--- config.mk ---
export PLATFORM = asap7
export DESIGN_NAME = mirfak_lsu_stage
export DESIGN_NICKNAME = d
export VERILOG_FILES = /design/src/rtl/mirfak_lsu_stage.sv
export SDC_FILE = /design/constraint.sdc
export NUM_CORES = 1
export LEC_CHECK = 0
export BUFFER_PORTS_ARGS = -buffer_cell BUFx2_ASAP7_75t_R
export CORE_ASPECT_RATIO = 0.5
export CORE_MARGIN = 1
export CORE_UTILIZATION = 35
export CORNER = TC
export CTS_BUF_LIST = BUFx16f_ASAP7_75t_R
export CTS_CLUSTER_DIAMETER = 20
export DETAILED_ROUTE_END_ITERATION = 7
export PLACE_DENSITY_LB_ADDON = 0.1
export SLEW_MARGIN = 5
export SYNTH_ARGS = -nofsm -noshare
export SYNTH_HDL_FRONTEND = slang
export SYNTH_SLANG_ARGS = --single-unit
--- constraint.sdc ---
# times in ps, capacitances in fF
create_clock -name clk_i -period 305 [get_ports clk_i]
set_input_delay 15.25 -clock clk_i [delete_from_list [all_inputs] [get_ports clk_i]]
set_output_delay 15.25 -clock clk_i [all_outputs]
set_load 5 [all_outputs]
--- src/rtl/mirfak_lsu_stage.sv ---
// mirfak_lsu_stage: write-back stage load/store unit.
// Takes one load or store from the pipeline, checks alignment and access
// format, and runs a single Wishbone-style classic cycle on the data bus.
// It reports completion, load data, misalignment and access faults.
//
// Handshake: a request is accepted only in IDLE, in the cycle it is presented
// (lsu_busy_o rises combinationally). Once cyc/stb are raised, every bus output
// is held until the first edge that samples ack or err (ack has priority).
// The pipeline sees exactly one DONE cycle after that edge.
module mirfak_lsu_stage #(
    parameter int unsigned BUS_TIMEOUT      = 0,
    parameter bit          ENABLE_FMT_CHECK = 1'b1
) (
    input  logic        clk_i,
    input  logic        rst_ni,
    input  logic [31:0] wb_alu_result_i,
    input  logic [31:0] wb_lsu_wdata_i,
    input  logic [2:0]  wb_funct3_i,
    input  logic        wb_mem_read_i,
    input  logic        wb_mem_write_i,
    input  logic        wb_bubble_i,
    input  logic        wb_exception_i,
    input  logic        wb_kill_i,
    output logic [31:0] dwbm_addr_o,
    output logic [31:0] dwbm_dat_o,
    output logic [3:0]  dwbm_sel_o,
    output logic        dwbm_cyc_o,
    output logic        dwbm_stb_o,
    output logic        dwbm_we_o,
    input  logic [31:0] dwbm_dat_i,
    input  logic        dwbm_ack_i,
    input  logic        dwbm_err_i,
    output logic [31:0] lsu_rdata_o,
    output logic        lsu_done_o,
    output logic        lsu_busy_o,
    output logic        lsu_ld_misaligned_o,
    output logic        lsu_st_misaligned_o,
    output logic        lsu_ld_fault_o,
    output logic        lsu_st_fault_o,
    output logic [31:0] lsu_mtval_o
);

    localparam logic [1:0] S_IDLE = 2'd0;
    localparam logic [1:0] S_BUSY = 2'd1;
    localparam logic [1:0] S_DONE = 2'd2;

    logic [1:0]  r_state;
    logic        r_cyc;
    logic        r_we;
    logic        r_acc_wr;   // access direction, kept after we drops
    logic [31:0] r_addr;
    logic [3:0]  r_sel;
    logic [31:0] r_dat;
    logic [31:0] r_rdata;
    logic [31:0] r_mtval;    // byte address of the access in flight
    logic [2:0]  r_f3;
    logic        r_fault;
    logic        r_killed;
    logic [31:0] r_cnt;

    logic        w_req;
    logic        w_idle_req;
    logic        w_fmt_bad;
    logic        w_misaligned;
    logic        w_issue;
    logic        w_timeout;
    logic        w_report;
    logic [1:0]  w_size;
    logic [3:0]  w_sel;
    logic [31:0] w_st_dat;
    logic [7:0]  w_byte;
    logic [15:0] w_half;
    logic [31:0] w_ld_data;

    // Reset is folded in so no flag or busy can show while rst_ni is low.
    assign w_req = rst_ni & (wb_mem_read_i | wb_mem_write_i) & ~wb_bubble_i
                   & ~wb_exception_i & ~wb_kill_i;
    assign w_idle_req = w_req & (r_state == S_IDLE);

    assign w_fmt_bad = ENABLE_FMT_CHECK && ((wb_funct3_i == 3'b011) ||
                       (wb_funct3_i == 3'b110) || (wb_funct3_i == 3'b111));
    // Unflagged 011/110/111 fall back to a full word access.
    assign w_size = (wb_funct3_i[1:0] == 2'b11) ? 2'b10 : wb_funct3_i[1:0];
    assign w_misaligned = ~w_fmt_bad &
                          (((w_size == 2'b01) & wb_alu_result_i[0]) |
                           ((w_size == 2'b10) & (wb_alu_result_i[1:0] != 2'b00)));
    assign w_issue = w_idle_req & ~w_fmt_bad & ~w_misaligned;

    assign w_timeout = (BUS_TIMEOUT != 0) && (r_cnt == BUS_TIMEOUT - 1);
    assign w_report  = (r_state == S_DONE) & ~r_killed;

    // Byte lanes and write data replication for the requested store size.
    always_comb begin
        w_sel    = 4'b1111;
        w_st_dat = wb_lsu_wdata_i;
        case (w_size)
            2'b00: begin
                w_sel    = 4'b0001 << wb_alu_result_i[1:0];
                w_st_dat = {4{wb_lsu_wdata_i[7:0]}};
            end
            2'b01: begin
                w_sel    = wb_alu_result_i[1] ? 4'b1100 : 4'b0011;
                w_st_dat = {2{wb_lsu_wdata_i[15:0]}};
            end
            default: begin
                w_sel    = 4'b1111;
                w_st_dat = wb_lsu_wdata_i;
            end
        endcase
    end

    // Pick the addressed lane out of the returned bus word and extend it.
    always_comb begin
        w_byte    = 8'h00;
        w_half    = r_mtval[1] ? dwbm_dat_i[31:16] : dwbm_dat_i[15:0];
        w_ld_data = dwbm_dat_i;
        case (r_mtval[1:0])
            2'b00:   w_byte = dwbm_dat_i[7:0];
            2'b01:   w_byte = dwbm_dat_i[15:8];
            2'b10:   w_byte = dwbm_dat_i[23:16];
            default: w_byte = dwbm_dat_i[31:24];
        endcase
        case (r_f3)
            3'b000:  w_ld_data = {{24{w_byte[7]}}, w_byte};
            3'b001:  w_ld_data = {{16{w_half[15]}}, w_half};
            3'b100:  w_ld_data = {24'h000000, w_byte};
            3'b101:  w_ld_data = {16'h0000, w_half};
            default: w_ld_data = dwbm_dat_i;
        endcase
    end

    // Access FSM: capture the bus cycle in IDLE, wait for ack/err/timeout, report once.
    always_ff @(posedge clk_i or negedge rst_ni) begin
        if (!rst_ni) begin
            r_state  <= S_IDLE;
            r_cyc    <= 1'b0;
            r_we     <= 1'b0;
            r_acc_wr <= 1'b0;
            r_addr   <= 32'h0;
            r_sel    <= 4'h0;
            r_dat    <= 32'h0;
            r_rdata  <= 32'h0;
            r_mtval  <= 32'h0;
            r_f3     <= 3'b000;
            r_fault  <= 1'b0;
            r_killed <= 1'b0;
            r_cnt    <= 32'h0;
        end else begin
            case (r_state)
                S_IDLE: begin
                    if (w_issue) begin
                        r_state  <= S_BUSY;
                        r_cyc    <= 1'b1;
                        r_we     <= wb_mem_write_i;
                        r_acc_wr <= wb_mem_write_i;
                        r_addr   <= {wb_alu_result_i[31:2], 2'b00};
                        r_sel    <= w_sel;
                        r_dat    <= wb_mem_write_i ? w_st_dat : 32'h0;
                        r_mtval  <= wb_alu_result_i;
                        r_f3     <= wb_funct3_i;
                        r_fault  <= 1'b0;
                        r_killed <= 1'b0;
                        r_cnt    <= 32'h0;
                    end
                end
                S_BUSY: begin
                    r_cnt <= r_cnt + 32'd1;
                    // The bus cycle still finishes; only the report is dropped.
                    if (wb_kill_i) begin
                        r_killed <= 1'b1;
                    end
                    if (dwbm_ack_i | dwbm_err_i | w_timeout) begin
                        r_state <= S_DONE;
                        r_cyc   <= 1'b0;
                        r_we    <= 1'b0;
                        if (dwbm_ack_i) begin
                            if (!r_acc_wr) begin
                                r_rdata <= w_ld_data;
                            end
                        end else begin
                            r_fault <= 1'b1;
                        end
                    end
                end
                S_DONE:  r_state <= S_IDLE;
                default: r_state <= S_IDLE;
            endcase
        end
    end

    assign dwbm_addr_o = r_addr;
    assign dwbm_dat_o  = r_dat;
    assign dwbm_sel_o  = r_sel;
    assign dwbm_cyc_o  = r_cyc;
    assign dwbm_stb_o  = r_cyc;
    assign dwbm_we_o   = r_we;

    assign lsu_rdata_o = r_rdata;
    assign lsu_busy_o  = (r_state == S_BUSY) | w_issue;
    assign lsu_done_o  = w_report & ~r_fault;

    assign lsu_ld_misaligned_o = w_idle_req & ~wb_mem_write_i & w_misaligned;
    assign lsu_st_misaligned_o = w_idle_req &  wb_mem_write_i & w_misaligned;
    assign lsu_ld_fault_o = (w_idle_req & ~wb_mem_write_i & w_fmt_bad) |
                            (w_report & r_fault & ~r_acc_wr);
    assign lsu_st_fault_o = (w_idle_req &  wb_mem_write_i & w_fmt_bad) |
                            (w_report & r_fault &  r_acc_wr);
    assign lsu_mtval_o = (w_idle_req & (w_fmt_bad | w_misaligned)) ?
                         wb_alu_result_i : r_mtval;

endmodule

==> summary.md <==
| Metric | Value |
|---|---|
| Summed area of non-filler cells in the final layout | `about 130 µm²` |
| Routed length per instance | `approximately 2.4 µm` |
| Worst slack at placement | `between 5 and 6 ps` |
| Source of the critical timing path | `r_state[1]` |
| Dpl hpwl | `between 2000 and 2500 µm` |
| Width of the die | `~26 µm` |
| Total power draw | `approximately 1.8 mW` |
| Fraction of the core area covered by cells at the end of the flow | `45.52%` |
| Combinational family with the most area after synthesis | `compound AO/OA/AOI/OAI gates` |
| Effective utilization at floorplan | `35.38%` |
| Cell variety after synth | `35` |
| Portion of the post-synthesis area used by sequential elements | `slightly below 40%` |
| First-pass GRT wire length | `~4500 µm` |
| Switching portion of total power | `41.63%` |
| Arrival @ worst endpoint | `approximately 290 ps` |
| Required arrival time at the worst endpoint | `a little under 300 ps` |
| Number of max-slew violations in the final report | `0` |
| Post-synthesis share of cell area spent on full adders, half adders and majority gates | `0%` |
| Dominant synthesized flop cell | `DFFASRHQNx1` |
| Seq pwr share | `between 30% and 40%` |
| R2r endpoint | `dwbm_dat_o[9]` |
| Dpl cells | `between 1000 and 1500` |
| Residual antenna-violating net count after detailed routing | `0` |
| Headroom to the max-slew limit | `36.10%` |
| Number of top-level design ports | `~250` |
| Worst reg2reg path startpoint | `r_state[1]` |
| Total iterations of the first detailed-routing run | `4` |
| PnR worst setup slack | `2.021 ps` |
| Total number of vias | `just over 9000` |
| Share of final-layout standard cells stronger than drive strength 1 | `between 40% and 50%` |
| Floorplan Core Area | `approximately 300 µm²` |
| Power per standard cell area | `roughly 13000 mW/mm²` |
| Level count of the clock H-tree | `3` |
| Lkg Pwr | `103.9 nW` |
| Number of nets in the final layout | `~1300` |
| Clock group share of total power | `21.7%` |
| Mapped Cells | `between 800 and 900` |
| Slew @ Worst Pin | `around 200 ps` |
| WL final | `3066 µm` |
| Reg2Reg Setup Slack | `between 9 and 10 ps` |
| Drt first-iter violations | `269` |
| Placement Cell Area | `125.0 µm²` |
| Internal power component | `approximately 1.1 mW` |
| Number of endpoints with negative hold slack in the final report | `0` |
| Capture point of the critical path | `lsu_st_fault_o` |
| Critical Path Source Type | `register` |
| MaxCap Viol Count | `0` |
| Die Outline Area | `around 380 µm²` |
| Period utilization | `99.34%` |
| Synthesized-area fraction occupied by and/or/nand/nor cells | `about 18%` |
| Number of synthesis warnings | `1` |
| Post-synthesis share of cell area spent on xor and xnor gates | `0%` |
| Crit path kind | `reg -> out` |
| Clk sink count | `110` |
| Floorplan die height | `~14 µm` |
| Worst hold path type | `in -> async` |
| R2R depth | `5` |
| Root buffer selected by CTS | `BUFx16f` |
| Number of buffers added by the clock tree synthesis step | `9` |
| Type of destination of the critical path | `output pin` |
| Non-filler instance count after layout | `between 1000 and 1500` |
| Part of the power in combinational logic | `48.3%` |
| Buffers added on ports | `246` |
| Syn_area_per_cell | `~0.13 µm²` |
| Syn Std Cell Area | `104.9 µm²` |
| Clock tree from TritonCTS | `built` |
| Number of core rows | `45` |
| FMAX | `3301 MHz` |
| Final Skew | `3.086 ps` |
| Vias in the first global route | `between 8000 and 9000` |
| Relative area change from synthesis to final layout | `28.65%` |
| FF+latch count, synth | `110` |
| Largest buffer count on any clock path | `2` |
| Clock transition at path regs | `about 15 ps` |
| RSZ-0062 raised after global routing | `yes` |
| Via-to-Cell Ratio | `around 7.4` |
| Worst ir drop on vdd | `4087 µV` |
| Number of antenna diodes | `0` |
| Setup Viol. Count Final | `0` |
| Source-to-sink clock delay at the later pin of the worst-skew pair | `between 50 and 60 ps` |
| Min cycle time layout | `slightly above 300 ps` |
| Max FO, Critical Path | `7` |
| Compound-cell area share of the yosys netlist | `just under 30%` |
| Total global routing track utilization | `9.535%` |
| Worst slack on hold paths | `between 1.5 and 2 ps` |
| Maximum number of pins on one net before global-route repair | `111` |
| Outcome | `complete, no violations` |
| Switching Power | `around 0.76 mW` |
| Routability congestion estimate | `between 0.5 and 0.6` |
| Ys async rst share | `100.0%` |
| DRC viols | `0` |
| Sum of negative setup slack | `0 ps` |
| Total global routing overflow | `0` |
[per-layer routing]
| layer | GRT usage, % | routed length (µm) | up-vias |
|---|---|---|---|
| M1 | - | - | 3413 |
| M2 | 20.46 | 1145 | 5111 |
| M3 | 19.01 | 1461 | 580 |
| M4 | 3.892 | 281 | 192 |
| M5 | 3.282 | 177 | 0 |
| M6 | 0 | 0 | 0 |
| M7 | 0 | 0 | - |
[layout by cell type (no fill, tap or decap), types with 5 or more instances in the layout]
cell,count
BUFx6f,11
AO21x2,33
BUFx2,261
NAND2x1,31
AND3x1,6
OR3x1,7
INVx1,126
AO21x1,95
AND2x2,45
AOI22x1,14
OR2x2,20
OAI21x1,7
BUFx16f,10
AND4x1,72
OA211x2,33
DFFASRHQNx1,110
AND5x1,5
AO221x1,21
TIEHIx1,110
OA21x2,6
AO32x1,34
BUFx3,57
OA31x2,6
[state kept, by name, indices dropped and copies added (netlist names)]
register	cells
r_f3	3
dwbm_cyc_o	1
r_mtval	32
dwbm_sel_o	4
dwbm_we_o	1
r_acc_wr	1
r_fault	1
dwbm_dat_o	32
r_killed	1
lsu_rdata_o	32
r_state	2
[layout make-up]
cell class,instances,area (µm²)
sequential,110,41.70
tap,90,2.624
clock inverter,7,0.6124
fill,1641,161.6
inverter,128,5.642
clock buffer,9,2.887
tie,112,4.899
timing repair buffer,338,27.37
multi-input combinational,462,49.25
[critical path, stage by stage, from the launching register on]
cell and delay (ps):
DFFASRHQNx1 59, OA211x2 61, BUFx3 31, AND3x1 23, AO32x1 34, BUFx2 28
[power by group through the flow]
| stage | clock [mW] | sequential [mW] | combinational, mW |
|---|---|---|---|
| 2_1_floorplan | 0 | 0.540 | 0.655 |
| 3_3_place_gp | 0 | 0.551 | 0.845 |
| 3_5_place_dp | 0 | 0.552 | 0.847 |
| 4_1_cts | 0.400 | 0.545 | 0.861 |
| 5_1_grt | 0.414 | 0.551 | 0.913 |
| 6_report | 0.394 | 0.545 | 0.876 |
[cell families after synthesis]
| logic type | count (synthesis) |
|---|---|
| other | 2 |
| DFF | 110 |
| buffers and inverters | 237 |
| AOI/OAI and AO/OA | 266 |
| and+or+nand+nor | 195 |
[timing repair]
item | CTS | global route
endpoints found under the hold margin | 48 | 1
cloned | 1 | 4
setup buffers | 3 | 7
pin swaps | 2 | 16
gates resized for setup | 8 | 43
hold buffers | 48 | 1
endpoints found under the setup margin | 36 | 51
[synth_stat cells (2+ instances only)]
master	n	area share, %
OR2x2	20	1.7
NOR2x1	2	0.17
BUFx6f	4	0.56
OA22x2	4	0.56
AOI211x1	2	0.33
NAND2x1	31	2.6
OA21x2	6	0.58
OR3x1	7	0.58
AO31x2	3	0.67
DFFASRHQNx1	110	40
OA31x2	6	1.3
BUFx4f	4	0.44
AOI21x1	4	0.44
AO221x1	21	2.9
BUFx2	85	5.9
AO21x1	95	7.9
AND4x1	73	7.1
OR4x1	2	0.19
AOI22x1	14	1.9
INVx1	127	5.3
AND5x1	5	0.56
NOR3x1	2	0.31
AO32x1	34	3.8
AO21x2	33	3.2
OAI21x1	7	0.78
NAND3x1	2	0.31
AND3x1	6	0.50
BUFx3	16	1.3
AOI221x1	4	0.78
AND2x2	45	3.8
OA211x2	32	3.6
[how the worst min path moves through the flow]
stage | startpoint | endpoint | slack [ps] | cells after the start
6_report | rst_ni | r_mtval[14] | 2 | 2
5_1_grt | dwbm_dat_i[11] | lsu_rdata_o[11] | 5 | 4
4_1_cts | wb_alu_result_i[2] | r_mtval[2] | 0.3 | 3
3_5_place_dp | dwbm_dat_i[14] | lsu_rdata_o[14] | 46 | 3
3_3_place_gp | dwbm_dat_i[14] | lsu_rdata_o[14] | 45 | 3
2_1_floorplan | rst_ni | dwbm_cyc_o | -6 | 0
Power figures use the tool's default switching activity.
